### src/rtl/microseq_ctrl_if.sv
// rtl/microseq_ctrl_if.sv - microsequencer control/status bundle
//
// Groups the control-register fields, decoder entry address and status
// inputs with the sequencer outputs.
//   master: drives stall, ns, cond_sel, inv, cr_addr, dec_addr, moc, cond_in;
//           observes index, mem_fault, stack_err, depth
//   slave : the sequencer side (microseq_ctrl)
interface microseq_ctrl_if #(
  parameter int ADDR_W = 7
);
  logic              stall;
  logic [2:0]        ns;
  logic [2:0]        cond_sel;
  logic              inv;
  logic [ADDR_W-1:0] cr_addr;
  logic [ADDR_W-1:0] dec_addr;
  logic              moc;
  logic [5:0]        cond_in;    // {V,C,N,Z,cond_pass,moc_alt} for cond_sel 6..1
  logic [ADDR_W-1:0] index;
  logic              mem_fault;
  logic              stack_err;
  logic [3:0]        depth;

  modport master (
    output stall, ns, cond_sel, inv, cr_addr, dec_addr, moc, cond_in,
    input  index, mem_fault, stack_err, depth
  );

  modport slave (
    input  stall, ns, cond_sel, inv, cr_addr, dec_addr, moc, cond_in,
    output index, mem_fault, stack_err, depth
  );
endinterface

### src/rtl/microseq_ctrl.sv
// rtl/microseq_ctrl.sv - microstore address sequencer
//
// Produces the registered microstore index each cycle from the current
// microinstruction's next-state mode, the decoder entry address and the
// selected condition. Modes: decode, fetch, increment, conditional branch,
// jump, call, return, memory wait (with timeout to FAULT_ADDR).
//
// Ports:
//   clk     - rising-edge clock
//   reset_n - asynchronous active-low reset
//   bus     - microseq_ctrl_if.slave (control fields in; index, mem_fault,
//             stack_err, depth out)
//
// Build option: MICROSEQ_RETURN_STACK_EN enables the return stack. Without
// it, call acts as jump, return acts as fetch, depth is 0, stack_err is 0.
module microseq_ctrl #(
  parameter int                ADDR_W     = 7,
  parameter int                TIMEOUT    = 15,
  parameter logic [ADDR_W-1:0] FAULT_ADDR = 7'h60,
  parameter int                STACK_D    = 4
) (
  input logic           clk,
  input logic           reset_n,
  microseq_ctrl_if.slave bus
);

  localparam logic [2:0] NS_DECODE = 3'd0;
  localparam logic [2:0] NS_FETCH  = 3'd1;
  localparam logic [2:0] NS_INC    = 3'd2;
  localparam logic [2:0] NS_BRANCH = 3'd3;
  localparam logic [2:0] NS_JUMP   = 3'd4;
  localparam logic [2:0] NS_CALL   = 3'd5;
  localparam logic [2:0] NS_RETURN = 3'd6;
  localparam logic [2:0] NS_WAIT   = 3'd7;

  logic [ADDR_W-1:0] upc_q, upc_d;
  logic [ADDR_W-1:0] inc;
  logic [7:0]        wcnt_q, wcnt_d;
  logic              mem_fault_q, mem_fault_d;
  logic              cond_raw;
  logic              cond;

`ifdef MICROSEQ_RETURN_STACK_EN
  localparam int SP_W = $clog2(STACK_D);
  logic [ADDR_W-1:0] stack_q [STACK_D];
  logic [ADDR_W-1:0] stack_d [STACK_D];
  logic [3:0]        depth_q, depth_d;
  logic [3:0]        depth_m1;
  logic              stack_err_q, stack_err_d;

  assign depth_m1 = depth_q - 4'd1;
`endif

  assign inc = upc_q + {{(ADDR_W-1){1'b0}}, 1'b1};

  // cond_sel 0 is "always"; 7 is an unused slot that reads as false.
  always_comb begin
    cond_raw = 1'b0;
    case (bus.cond_sel)
      3'd0:    cond_raw = 1'b1;
      3'd7:    cond_raw = 1'b0;
      default: cond_raw = bus.cond_in[bus.cond_sel - 3'd1];
    endcase
    cond = cond_raw ^ bus.inv;
  end

  always_comb begin
    upc_d       = upc_q;
    wcnt_d      = 8'd0;
    mem_fault_d = 1'b0;
`ifdef MICROSEQ_RETURN_STACK_EN
    stack_d     = stack_q;
    depth_d     = depth_q;
    stack_err_d = stack_err_q;
`endif
    if (bus.stall) begin
      wcnt_d = wcnt_q;
    end else begin
      case (bus.ns)
        NS_DECODE: upc_d = bus.dec_addr;
        NS_FETCH:  upc_d = '0;
        NS_INC:    upc_d = inc;
        NS_BRANCH: upc_d = cond ? bus.cr_addr : inc;
        NS_JUMP:   upc_d = bus.cr_addr;
        NS_CALL: begin
          upc_d = bus.cr_addr;
`ifdef MICROSEQ_RETURN_STACK_EN
          // A full stack still takes the branch; only the return address is lost.
          if (depth_q == 4'(STACK_D)) begin
            stack_err_d = 1'b1;
          end else begin
            stack_d[depth_q[SP_W-1:0]] = inc;
            depth_d                    = depth_q + 4'd1;
          end
`endif
        end
        NS_RETURN: begin
`ifdef MICROSEQ_RETURN_STACK_EN
          if (depth_q == 4'd0) begin
            upc_d       = '0;
            stack_err_d = 1'b1;
          end else begin
            upc_d   = stack_q[depth_m1[SP_W-1:0]];
            depth_d = depth_m1;
          end
`else
          upc_d = '0;
`endif
        end
        NS_WAIT: begin
          // moc is checked first so a completion on the timeout cycle is honoured.
          if (bus.moc) begin
            upc_d = inc;
          end else if (wcnt_q == 8'(TIMEOUT - 1)) begin
            upc_d       = FAULT_ADDR;
            mem_fault_d = 1'b1;
          end else begin
            wcnt_d = wcnt_q + 8'd1;
          end
        end
        default: upc_d = upc_q;
      endcase
    end
  end

  always_ff @(posedge clk or negedge reset_n) begin
    if (!reset_n) begin
      upc_q       <= '0;
      wcnt_q      <= 8'd0;
      mem_fault_q <= 1'b0;
    end else begin
      upc_q       <= upc_d;
      wcnt_q      <= wcnt_d;
      mem_fault_q <= mem_fault_d;
    end
  end

`ifdef MICROSEQ_RETURN_STACK_EN
  always_ff @(posedge clk or negedge reset_n) begin
    if (!reset_n) begin
      for (int i = 0; i < STACK_D; i++) stack_q[i] <= '0;
      depth_q     <= 4'd0;
      stack_err_q <= 1'b0;
    end else begin
      stack_q     <= stack_d;
      depth_q     <= depth_d;
      stack_err_q <= stack_err_d;
    end
  end

  assign bus.depth     = depth_q;
  assign bus.stack_err = stack_err_q;
`else
  assign bus.depth     = 4'd0;
  assign bus.stack_err = 1'b0;
`endif

  assign bus.index     = upc_q;
  assign bus.mem_fault = mem_fault_q;

endmodule

### src/flat_wrapper.sv
// flat-port wrapper written by rule: the top's interface ports become plain ports
module microseq_ctrl_flat 
#(
  parameter int                ADDR_W     = 7,
  parameter int                TIMEOUT    = 15,
  parameter logic [ADDR_W-1:0] FAULT_ADDR = 7'h60,
  parameter int                STACK_D    = 4
)
  (clk, reset_n, bus_stall, bus_ns, bus_cond_sel, bus_inv, bus_cr_addr, bus_dec_addr, bus_moc, bus_cond_in, bus_index, bus_mem_fault, bus_stack_err, bus_depth);
  microseq_ctrl_if #(.ADDR_W(ADDR_W)) bus_i ();
  input logic clk;
  input logic reset_n;
  input wire logic [$bits(bus_i.stall)-1:0] bus_stall;
  input wire logic [$bits(bus_i.ns)-1:0] bus_ns;
  input wire logic [$bits(bus_i.cond_sel)-1:0] bus_cond_sel;
  input wire logic [$bits(bus_i.inv)-1:0] bus_inv;
  input wire logic [$bits(bus_i.cr_addr)-1:0] bus_cr_addr;
  input wire logic [$bits(bus_i.dec_addr)-1:0] bus_dec_addr;
  input wire logic [$bits(bus_i.moc)-1:0] bus_moc;
  input wire logic [$bits(bus_i.cond_in)-1:0] bus_cond_in;
  output wire logic [$bits(bus_i.index)-1:0] bus_index;
  output wire logic [$bits(bus_i.mem_fault)-1:0] bus_mem_fault;
  output wire logic [$bits(bus_i.stack_err)-1:0] bus_stack_err;
  output wire logic [$bits(bus_i.depth)-1:0] bus_depth;
  assign bus_i.stall = bus_stall;
  assign bus_i.ns = bus_ns;
  assign bus_i.cond_sel = bus_cond_sel;
  assign bus_i.inv = bus_inv;
  assign bus_i.cr_addr = bus_cr_addr;
  assign bus_i.dec_addr = bus_dec_addr;
  assign bus_i.moc = bus_moc;
  assign bus_i.cond_in = bus_cond_in;
  assign bus_index = bus_i.index;
  assign bus_mem_fault = bus_i.mem_fault;
  assign bus_stack_err = bus_i.stack_err;
  assign bus_depth = bus_i.depth;
  microseq_ctrl #(.ADDR_W(ADDR_W), .TIMEOUT(TIMEOUT), .FAULT_ADDR(FAULT_ADDR), .STACK_D(STACK_D)) u_core (.clk(clk), .reset_n(reset_n), .bus(bus_i));
endmodule
### config.mk
export PLATFORM = asap7
export DESIGN_NAME = microseq_ctrl_flat
export DESIGN_NICKNAME = d
export VERILOG_FILES = /design/src/rtl/microseq_ctrl_if.sv /design/src/rtl/microseq_ctrl.sv /design/src/flat_wrapper.sv
export SDC_FILE = /design/constraint.sdc
export NUM_CORES = 1
export LEC_CHECK = 0
export BUFFER_PORTS_ARGS = -buffer_cell BUFx2_ASAP7_75t_R
export CORE_MARGIN = 1.5
export CORE_UTILIZATION = 53
export CORNER = WC
export CTS_CLUSTER_DIAMETER = 8
export DETAILED_ROUTE_END_ITERATION = 10
export GPL_TIMING_DRIVEN = 0
export PLACE_DENSITY = 0.82
export SYNTH_ARGS = -nofsm -noshare
export SYNTH_HDL_FRONTEND = slang
export SYNTH_SLANG_ARGS = --single-unit
### constraint.sdc
# times in ps, capacitances in fF
create_clock -name clk -period 560 [get_ports clk]
set_clock_uncertainty 20 [all_clocks]
set_input_delay 28 -clock clk [delete_from_list [all_inputs] [get_ports clk]]
set_output_delay 28 -clock clk [all_outputs]
set_load 1 [all_outputs]
# Word level (Yosys, flattened, before mapping)
# Cells that the tools add are included.
# totals
regBits	16
inputBits	31
# classes
muxes	14
n_reduce_logical	5
order_cmp	1
eq_ne	10
add_sub_neg	3
bitwise	2
# ops
op	n
$pmux 7 s6	1
$mux 8	3
$mux 7	3
$eq 3x3->1 const B	5
$add 8x1->8 const B	1
$eq 8x4->1 const B	1
$add 7x1->7 const B	1
$eq 3x2->1 const B	2
$logic_not 3->1	2
$mux 1	5
$lt 3x4->1 const B	1
$reduce_or 2->1	2
$bmux 1 s3	1
$eq 3x1->1 const B	1
$ne 3x2->1 const B	1
$sub 3x1->3 const B	1
$pmux 1 s2	1
$reduce_and 2->1	1
$not 1->1	1
$xor 1x1->1	1

# Depth between registers and ports, before layout
# Gate-level depths: netlist of the first run.
# depth
word_depth	7
depth_mapped	8

# Least setup slack after synthesis of the first run
# OpenSTA, ideal clock, no wires.
# synth_timing
path_kind	register -> register
startpoint	register u_core.upc_q[0] (netlist: u_core.bus.index[0])
endpoint	register u_core.upc_q[6] (netlist: u_core.bus.index[6])
path_stages_with_launch	8
setup_slack_ps	94.7
arrival_time_ps	434.1
setup_ps	11.2
synth_period_minus_slack_ps	465.3
t_required_ps	528.8
n_path_buf	0
cell_sequence	DFFASRHQNx1 -> OR3x1 -> OR3x1 -> NOR2x1 -> XNOR2x2 -> AO221x1 -> AO221x1 -> AND3x1
# synth_between
elab_chain_cells	3
# synth_rtl
item	line_no	source
from (decl)	microseq_ctrl.sv:36	logic [ADDR_W-1:0] upc_q, upc_d;
from (signal assigned)	microseq_ctrl.sv:132	upc_q <= upc_d;
$add 7x1->7 *	microseq_ctrl.sv:54	assign inc = upc_q + {{(ADDR_W-1){1'b0}}, 1'b1};
$mux 7, on equally long branches	microseq_ctrl.sv:83, microseq_ctrl.sv:112	
$pmux 7 s6 *	microseq_ctrl.sv:79	case (bus.ns)
# Every way passes the cells marked *; elsewhere a longest branch is shown, timed or not.
# A chain may end at the register's enable or synchronous reset.

# Final worst setup path of the first run
# Same ends and word-level chain as after synthesis.

==> run_results.csv, run 1 <==
group,metric,value,unit
clocking,cts_tree,"done",
timing,slew_viol_final,0,
synthesis,synth_top_area_share,31.07,%
synthesis,ys_seq_area_share,31.07,%
final_layout,final_core_util,71.67,%
worst_setup_path,worstPathArrival,544,ps
synthesis,synth_top_cell_by_area,"DFFASRHQNx1",
timing,post-route-min-period,495.0,ps
timing,fmax,2020,MHz
timing,tightest_slew,109.9,ps
clocking,cts.sinks,16,
final_layout,final.fill_count,198,
grt,overflow,0,
pwr,p_leak,0.2585,µW
synthesis,async_reset_ff_share,100.0,%
outcome,status,"completed",
clocking,clk_path_buf_depth,2,
place,placed_cell_area,24.33,µm²
timing,finalHoldViolations,0,
pwr,finalPower,70.35,µW
timing,maxSlewHeadroom,65.66,%
final_layout,antenna-diode-count,0,
floorplan,core_area,35.93,µm²
clocking,h-tree-depth,1,
synthesis,synth_area_leaders,"DFFASRHQNx1 (31%), AND3x1 (4.9%), NAND2x1 (4.9%), INVx1 (4.3%), OA21x2 (4.2%)",
final_layout,synthToLayoutAreaGrowth,31.89,%
synthesis,synth-seq-cells,16,
final_layout,nets,258,
synthesis,synth_cell_types,31,
grt,grtUsageTotal,6.553,%
synthesis,synth_warnings,1,
floorplan,fp-row-count,22,
worst_setup_path,crit_path_top_delay_cell,"DFFASRHQNx1",
clocking,path_clk_slew,46,ps
worst_setup_path,critPathTopFamily,"simple AND/OR/NAND/NOR gates",
place,dp.cells,252,
synthesis,syn_area_per_cell,0.1284,µm²
timing,min_period_over_period,88.39,%
final_layout,final_common_cell,"BUFx2",
place,hpwl,339.8,µm
grt,grt_pass1_vias,1635,
drt,wl_per_cell,1.578,µm
drt,drtIter0Drc,32,
drt,drt-total-wl,426,µm
worst_setup_path,slowest_delay,134,ps
clocking,clockRootBuffer,"BUFx2",
timing,final-setup-viol-count,0,
worst_setup_path,startpoint_type,"flip-flop",
timing,rsz0062_at_grt,"false",
place,portBuffers,37,
worst_setup_path,crit_required,609,ps
floorplan,die_w,9.069,µm
drt,first_pass_iters,3,
final_layout,fin_cells,270,
drt,postRouteAntennaNets,0,
worst_setup_path,worstPathCellList,"OR3x1 -> OR3x1 -> NOR2x1 -> XNOR2x2 -> AO221x1 -> AO221x1 -> AND3x1",
synthesis,synthCells,152,
drt,vias_per_cell,6.230,
synthesis,synth_area,19.52,µm²
place,gp_congestion,0.5070,
run,timing.max_cap.violations,0,
floorplan,die_area,82.25,µm²
grt,grt_pass1_wl,699,µm
floorplan,die_y,9.069,µm
clocking,clk_latency,65,ps
pwr,power_density,2732,mW/mm²
final_layout,drive_above_1_share,46.46,%
worst_setup_path,end_kind,"flip-flop",
worst_setup_path,critPathKind,"reg -> reg",
drt,via_count,1682,
drt,drc_errors,0,
floorplan,start_util,54.34,%
timing,setup_tns,0,ps
worst_setup_path,path_buf_inv,0,
grt,grt_max_degree,17,
clocking,cts_made_buffers,3,
floorplan,ios,44,
final_layout,stdcell_area,25.75,µm²
synthesis,synthFlopType,"DFFASRHQNx1",
pwr,vdd_ir_drop_max,0.9476,mV
worst_setup_path,cp_max_fo,6,
hold_path,min_path_type,"in -> reg",
worst_setup_path,r2r_slack,65,ps
final_layout,layout_common_cells,"BUFx2 (61), INVx1 (19), DFFASRHQNx1 (16), TIEHIx1 (16)",
worst register-to-register path: stages (launching register included):
cell and delay, ps:
DFFASRHQNx1 134, OR3x1 74, OR3x1 63, NOR2x1 25, XNOR2x2 61, AO221x1 48, AO221x1 47, AND3x1 26
power by group:
group	internal [µW]	leakage (µW)	switching (µW)
Clock	8.99	0.00613	8.61
Sequential	21.3	0.0342	2.81
Combinational	15.6	0.218	12.8
through the flow:
step | hold WS, ps | worst slack (ps)
after floorplan | -20.25 | 94.67
after global placement | 29.14 | 76.43
after detailed placement | 29.64 | 69.13
after CTS | 0.04127 | 68.57
after global routing | 4.100 | 56.33
final | 6.236 | 65.00
synth_stat cells (all sizes together) (2+ instances only):
library cell	number
NAND2	11
INV	19
XOR2	2
AO221	7
AO22	6
OA21	8
NOR2	4
DFFASRHQN	16
AOI21	3
AO21	8
BUF	11
XNOR2	4
AND4	3
OR2	4
OA211	5
AND2	8
OR4	4
OAI21	5
AND3	11
OR3	5
AOI221	3
cell type report:
cell class / count / area (µm²) / share of cell area [%]
multi-input combinational: 104 / 11.45 / 44.45
sequential: 16 / 6.065 / 23.56
timing repair buffer: 51 / 3.718 / 14.44
tap: 44 / 1.283 / 4.983
buffer: 11 / 1.094 / 4.247
tie: 21 / 0.9185 / 3.567
inverter: 19 / 0.8311 / 3.228
clock buffer: 4 / 0.3937 / 1.529
state kept, by name, summed over array words and instances, names as in the netlist:
register,flops
u_core.bus.mem_fault,1
u_core.bus.index,7
u_core.wcnt_q,8
layer usage:
layer,routed length [µm],up-vias,global-route usage (%)
M2,149,882,13.63
M6,0,0,0
M7,0,-,0
M4,48,24,2.004
M1,-,663,-
M5,23,0,2.885
M3,204,113,13.40
path summary, 6_finish.rpt:
| check | from | end | cells past startpoint |
|---|---|---|---|
| max in group asynchronous | reset_n | u_core.wcnt_q[7]$_DFFE_PN0N_ | 4 |
| min in group asynchronous | reset_n | u_core.wcnt_q[3]$_DFFE_PN0N_ | 4 |
| min reg2reg | u_core.bus.index[2]$_DFFE_PN0P_ | u_core.bus.index[2]$_DFFE_PN0P_ | 1 |
| min | bus_stall | u_core.wcnt_q[1]$_DFFE_PN0N_ | 4 |
| max | u_core.bus.index[0]$_DFFE_PN0P_ | u_core.bus.index[6]$_DFFE_PN0P_ | 7 |
| max reg2reg | u_core.bus.index[0]$_DFFE_PN0P_ | u_core.bus.index[6]$_DFFE_PN0P_ | 7 |
cell families after synthesis:
family	synth area share, %
DFF	31.07
xor gates and xnor gates	4.929
and+or+nand+nor	23.82
buffers and inverters	9.858
AOI/OAI and AO/OA	29.87
other	0.4481
repair_timing:
action / 4_1_cts / 5_1_grt
hold endpoints to repair: 22 / 3
hold buffers: 11 / 3
setup buffers: 0 / 0
gates resized for setup: 0 / 0
endpoints found under the setup margin: 0 / 0
Note: power is estimated with default switching activity, not from simulation.
==> inputs of run 2 (changes only) <==
ABC_AREA = 1   (was not set)
CORE_UTILIZATION = 54   (was 53)
==> run 2 against run 1 <==
Net effect: worst hold slack got worse by 0.74 ps; die area increased by 5.2%; sequential share of layout area fell by 2.2 points; register-to-register slack better by 48 ps; area after synthesis increased by 9.9%; first-iteration DRC count is 16% higher; cell count rose by 11%; combinational power up 24%; via count decreased by 1.1%; non-clock buffer count grew 8; worst setup slack better by 48 ps; critical endpoint unchanged; highest routed layer unchanged.
==> run_results.csv, run 2 <==
group,metric,value,unit
outcome,status,"completed",
floorplan,die_y,9.302,µm
place,dpl_worst_slack,142.4,ps
floorplan,fp-row-count,22,
final_layout,multi_input_area,13.09,µm²
clocking,h-tree-depth,1,
drt,drt-total-wl,409,µm
synthesis,synth_top_cell_by_area,"DFFASRHQNx1",
floorplan,die_w,9.302,µm
final_layout,antenna-diode-count,0,
timing,tightest_slew,107.1,ps
place,gp_congestion,0.5086,
drt,via_count,1664,
timing,fmax,2236,MHz
synthesis,yosysMostFrequentCell,"INVx1",
floorplan,start_util,57.64,%
clocking,clk_path_buf_depth,2,
hold_path,min_path_type,"in -> reg",
clocking,cts_tree,"done",
place,placed_cell_area,26.26,µm²
final_layout,synthToLayoutAreaGrowth,32.43,%
synthesis,yosys-top-cells-count,"INVx1 (24), NAND2x1 (23), AOI21x1 (17), DFFASRHQNx1 (16), AND3x1 (10)",
final_layout,largest_reg_flops,8,
grt,grt_pass1_vias,1593,
drt,vias_per_cell,5.547,
run,timing.max_cap.violations,0,
clocking,ctsResizeCount,0,
worst_setup_path,startpoint_type,"flip-flop",
clocking,cts_made_buffers,3,
hold_path,min_to,"u_core.bus.index[6]$_DFFE_PN0P_",
timing,rsz0062_at_grt,"false",
clocking,path_clk_slew,45,ps
hold_path,min_path_cells,4,
drt,first_pass_iters,2,
floorplan,ios,44,
worst_setup_path,end_kind,"flip-flop",
drt,postRouteAntennaNets,0,
synthesis,syn_area_per_cell,0.1247,µm²
worst_setup_path,cp_max_fo,4,
place,portBuffers,37,
worst_setup_path,worstPathArrival,464,ps
final_layout,seq_area,6.065,µm²
synthesis,synth_top_area_share,28.28,%
synthesis,synth_area_leaders,"DFFASRHQNx1 (28%), NAND2x1 (9.4%), AOI21x1 (9.2%), XOR2x2 (5.2%), INVx1 (4.9%)",
synthesis,synth_cell_types,32,
worst_setup_path,rr_startpoint,"u_core.bus.index[1]$_DFFE_PN0P_",
pwr,vdd_ir_drop_max,1.177,mV
synthesis,synth_area,21.45,µm²
worst_setup_path,r2r_slack,113,ps
synthesis,synth_warnings,1,
timing,worst_slack,112.7,ps
synthesis,synth-seq-cells,16,
clocking,cts_setup_buffers,0,
synthesis,ys_seq_area_share,28.28,%
synthesis,synthCells,172,
timing,hold_slack,5.501,ps
timing,slew_viol_final,0,
drt,drtIter0Drc,37,
drt,drc_errors,0,
clocking,clockRootBuffer,"BUFx2",
pwr,p_leak,0.2744,µW
floorplan,die_area,86.53,µm²
worst_setup_path,crit_required,577,ps
clocking,cts.sinks,16,
final_layout,final.fill_count,193,
grt,grt_max_degree,17,
timing,maxSlewHeadroom,66.54,%
final_layout,top_register,"u_core.wcnt_q",
timing,final-setup-viol-count,0,
clocking,clk_latency,64,ps
final_layout,final_common_cell,"BUFx2",
synthesis,synthFlopType,"DFFASRHQNx1",
grt,grtUsageTotal,5.931,%
drt,wl_per_cell,1.363,µm
grt,grt_pass1_wl,690,µm
floorplan,core_area,37.21,µm²
timing,setup_tns,0,ps
grt,overflow,0,
place,hpwl,342.7,µm
worst_setup_path,r2r_cells,10,
final_layout,drive_above_1_share,41.80,%
worst_setup_path,r2r-end,"u_core.bus.index[6]$_DFFE_PN0P_",
hold_path,hp-start,"bus_moc",
final_layout,layout_common_cells,"BUFx2 (70), INVx1 (24), NAND2x1 (23)",
timing,finalHoldViolations,0,
worst_setup_path,critPathKind,"reg -> reg",
timing,post-route-min-period,447.3,ps
pwr,power_density,2694,mW/mm²
synthesis,async_reset_ff_share,100.0,%
final_layout,nets,288,
timing,min_period_over_period,79.87,%
final_layout,stdcell_area,28.40,µm²
-- run 2: what timing repair did --
action                     4_1_cts  5_1_grt
hold buffers                    23        1
hold endpoints to repair        25        1
setup endpoints to repair        0        0
-- run 2: per-layer routing --
layer / up-vias / GRT usage [%] / wire, µm
M1: 693 / - / -
M2: 870 / 11.86 / 148
M3: 75 / 12.14 / 205
M4: 26 / 2.189 / 34
M5: 0 / 2.701 / 21
M6: 0 / 0 / 0
M7: - / 0 / 0
-- run 2: metrics by stage --
| stage | total power [µW] | utilization, % | std cells |
|---|---|---|---|
| 2_1_floorplan | 48.77 | - | 191 |
| 3_3_place_gp | 57.00 | 70.57 | 272 |
| 3_5_place_dp | 57.30 | 70.57 | 272 |
| 4_1_cts | 76.75 | 76.14 | 299 |
| 5_1_grt | 80.01 | 76.33 | 300 |
| 6_report | 76.52 | 76.33 | 300 |
-- run 2: critical path: stages, from the launching register on --
cell         delay (ps)
DFFASRHQNx1         121
NOR2x2               36
NAND2x2              28
NOR2x2               25
NAND2x2              28
NOR2x1               19
XOR2x2               53
OAI21x1              24
AOI21x1              16
BUFx2                31
OAI21x1              17
-- run 2: cell families (layout without fill, tap and decap cells) --
group	after synthesis	in the layout	share of synthesized area, %
simple gates	69	69	32.63
compound gates	39	39	22.37
buf+inv	38	103	10.27
flops	16	16	28.28
xor+xnor	8	8	6.050
other cells	2	21	0.4079
-- run 2: power breakdown --
group	total (µW)	leakage [µW]	switching [µW]	internal (µW)
clock network	17.2	0.00613	8.25	8.98
logic	35.6	0.234	18.1	17.2
registers	23.7	0.0340	2.57	21.1
total	76.5	0.274	28.9	47.3
-- run 2: cell type report --
type | count | share of cell area, %
tap | 44 | 4.517
inverter | 29 | 4.774
tie | 21 | 3.234
sequential | 16 | 21.36
clock buffer | 4 | 1.386
buffer | 9 | 2.977
multi-input combinational | 116 | 46.10
timing repair buffer | 61 | 15.66
-- run 2: worst max-delay path by stage --
| stage | start | end | slack, ps | cells after the start |
|---|---|---|---|---|
| 2_1_floorplan | u_core.wcnt_q[1]$_DFFE_PN0N_ | u_core.wcnt_q[6]$_DFFE_PN0N_ | 165 | 8 |
| 3_3_place_gp | u_core.wcnt_q[1]$_DFFE_PN0N_ | u_core.wcnt_q[6]$_DFFE_PN0N_ | 143 | 8 |
| 3_5_place_dp | u_core.wcnt_q[1]$_DFFE_PN0N_ | u_core.wcnt_q[6]$_DFFE_PN0N_ | 142 | 8 |
| 4_1_cts | u_core.bus.index[1]$_DFFE_PN0P_ | u_core.bus.index[6]$_DFFE_PN0P_ | 110 | 10 |
| 5_1_grt | u_core.bus.index[1]$_DFFE_PN0P_ | u_core.bus.index[6]$_DFFE_PN0P_ | 92 | 10 |
| 6_report | u_core.bus.index[1]$_DFFE_PN0P_ | u_core.bus.index[6]$_DFFE_PN0P_ | 113 | 10 |
==> inputs of run 3 (changes only) <==
CORE_UTILIZATION = 49   (was 54)
PLACE_DENSITY = 0.78   (was 0.82)
clock period = 390 ps   (was 560 ps; I/O delays follow)
==> run 3 against run 2 <==
Net effect: the run now ends with setup timing unresolved; via count is 12% higher; cell count rose by 11%; flip-flop and latch count unchanged; global-route usage grew 0.19 points; non-clock buffer count grew 29; die area increased by 6.8%; first-iteration DRC count decreased by 46%; largest cell class unchanged.
==> run_results.csv, run 3 (synthesized netlist as in run 2, its figures left out) <==
group,metric,value,unit
final_layout,fin_cells,333,
timing,post-route-min-period,397.9,ps
drt,m3_length,244,µm
pwr,combPwrFrac,48.6,%
grt,overflow,0,
clocking,clockRootBuffer,"BUFx2",
final_layout,final_common_cell,"BUFx2",
pwr,power_density,3685,mW/mm²
worst_setup_path,end_kind,"flip-flop",
floorplan,die_w,9.615,µm
final_layout,antenna-diode-count,0,
final_layout,drive_above_1_share,49.12,%
place,dpl_worst_slack,-25.68,ps
floorplan,die_y,9.615,µm
hold_path,min_path_type,"in -> async",
drt,first_pass_iters,2,
worst_setup_path,r2r_slack,-8,ps
drt,m4WireLength,43,µm
timing,hold_slack,4.862,ps
worst_setup_path,critPathTopFamily,"simple AND/OR/NAND/NOR gates",
place,portBuffers,37,
timing,finalHoldViolations,0,
worst_setup_path,rr_startpoint,"u_core.wcnt_q[2]$_DFFE_PN0N_",
pwr,p_clk_share,21.9,%
drt,wl_m2,156,µm
floorplan,start_util,50.24,%
worst_setup_path,crit_path_top_delay_cell,"DFFASRHQNx1",
grt,grt_max_degree,17,
worst_setup_path,crit_required,409,ps
timing,min_period_over_period,102.0,%
worst_setup_path,worstPathArrival,417,ps
final_layout,top_register,"u_core.wcnt_q",
timing,fmax,2513,MHz
run,timing.max_cap.violations,0,
drt,drc_errors,0,
timing,worst_slack,-7.943,ps
final_layout,seq_area,6.065,µm²
final_layout,synthToLayoutAreaGrowth,45.00,%
floorplan,core_area,42.69,µm²
floorplan,fp-row-count,24,
grt,grt_pass1_wl,711,µm
drt,drt-total-wl,477,µm
timing,tightest_slew,107.1,ps
worst_setup_path,r2r_cells,7,
floorplan,die_area,92.45,µm²
clocking,path_clk_slew,44,ps
place,dp.cells,276,
pwr,intPower,70.92,µW
final_layout,multi_input_area,13.40,µm²
place,hpwl,323.6,µm
final_layout,largest_reg_flops,8,
final_layout,final.fill_count,209,
drt,top_layer_used,"M5",
clocking,clk_latency,66,ps
worst_setup_path,critPathKind,"reg -> reg",
pwr,vdd_ir_drop_max,1.212,mV
pwr,switching_share,37.82,%
timing,maxSlewHeadroom,66.54,%
worst_setup_path,startpoint_type,"flip-flop",
timing,slew_viol_final,0,
pwr,switching_power,43.34,µW
place,placed_cell_area,26.38,µm²
worst_setup_path,cp_max_fo,7,
pwr,seqPwrFrac,29.5,%
worst_setup_path,crit_start,"u_core.wcnt_q[2]$_DFFE_PN0N_",
floorplan,ios,44,
worst_setup_path,worstPathCellList,"OR2x2 -> OR3x1 -> OAI21x1 -> NAND2x2 -> BUFx6f -> AND2x2 -> AOI21x1",
outcome,violations,"setup timing",
pwr,p_leak,0.3233,µW
timing,rsz0062_at_grt,"true",
drt,vias_per_cell,5.583,
final_layout,stdcell_area,31.10,µm²
grt,grt_pass1_vias,1762,
drt,postRouteAntennaNets,0,
clocking,cts_tree,"done",
clocking,cts_made_buffers,3,
worst_setup_path,path_buf_inv,1,
drt,wl_per_cell,1.432,µm
clocking,clk_path_buf_depth,2,
timing,final-setup-viol-count,10,
place,gp_congestion,0.4960,
clocking,cts.sinks,16,
worst_setup_path,slowest_delay,100,ps
final_layout,nets,317,
final_layout,layout_common_cells,"BUFx2 (97), NAND2x1 (23), INVx1 (22)",
outcome,status,"finished with violations",
worst_setup_path,r2r-end,"u_core.bus.index[3]$_DFFE_PN0P_",
grt,grtUsageTotal,6.117,%
clocking,h-tree-depth,1,
drt,drtIter0Drc,20,
drt,via_count,1859,
[run 3: cell types whose count changed in the layout (fill, tap and decap cells not counted), sizes merged]
cell and delta:
BUF +29
[run 3: timing repair]
item	4_1_cts	5_1_grt
setup endpoints to repair	10	14
hold buffers	26	0
gates resized for setup	4	6
hold endpoints to repair	26	0
setup buffers	18	10
pin swaps	11	12
[run 3: routing by layer]
metal	global-route usage [%]	up-vias
M7	0	-
M6	0	0
M5	3.390	0
M4	2.177	31
M3	13.05	91
M2	11.14	986
M1	-	751
[run 3: power groups by stage]
| stage | Sequential [µW] | Clock [µW] | Combinational [µW] |
|---|---|---|---|
| CTS | 33.6 | 25.4 | 55.0 |
| finish | 33.8 | 25.1 | 55.7 |
| global route | 34.0 | 26.5 | 58.5 |
| global placement | 34.7 | 0 | 46.9 |
| floorplan | 34.4 | 0 | 35.5 |
| detailed placement | 34.7 | 0 | 47.1 |
[run 3: worst reg2reg max path, delay by kind of cell (launching register included)]
| family | cells | stage delay (ps) |
|---|---|---|
| compound gates | 2 | 47 |
| buf+inv | 1 | 40 |
| flops | 1 | 100 |
| simple gates | 4 | 164 |
[run 3: area by class of cell]
class	instances	area share, %
Tap cell	48	4.501
Inverter	29	4.501
Timing Repair Buffer	91	21.85
Tie cell	21	2.954
Multi-Input combinational cell	116	43.08
Sequential cell	16	19.50
Buffer	8	2.344
Clock buffer	4	1.266
[run 3: per-stage QoR]
step / power, µW / utilization (%) / setup TNS, ps
detailed placement: 81.82 / 61.78 / -153.3
global placement: 81.57 / 61.78 / -142.2
global route: 119.0 / 72.85 / -193.0
finish: 114.6 / 72.85 / -34.40
floorplan: 69.94 / - / -9.839
CTS: 113.9 / 70.83 / -41.62
[run 3: worst max path at each step]
stage,endpoint,depth (start not counted)
finish,u_core.bus.index[3]$_DFFE_PN0P_,7
global route,u_core.bus.index[3]$_DFFE_PN0P_,7
CTS,u_core.bus.index[6]$_DFFE_PN0P_,10
detailed placement,u_core.bus.index[6]$_DFFE_PN0P_,9
global placement,u_core.bus.index[6]$_DFFE_PN0P_,9
floorplan,u_core.bus.index[6]$_DFFE_PN0P_,9
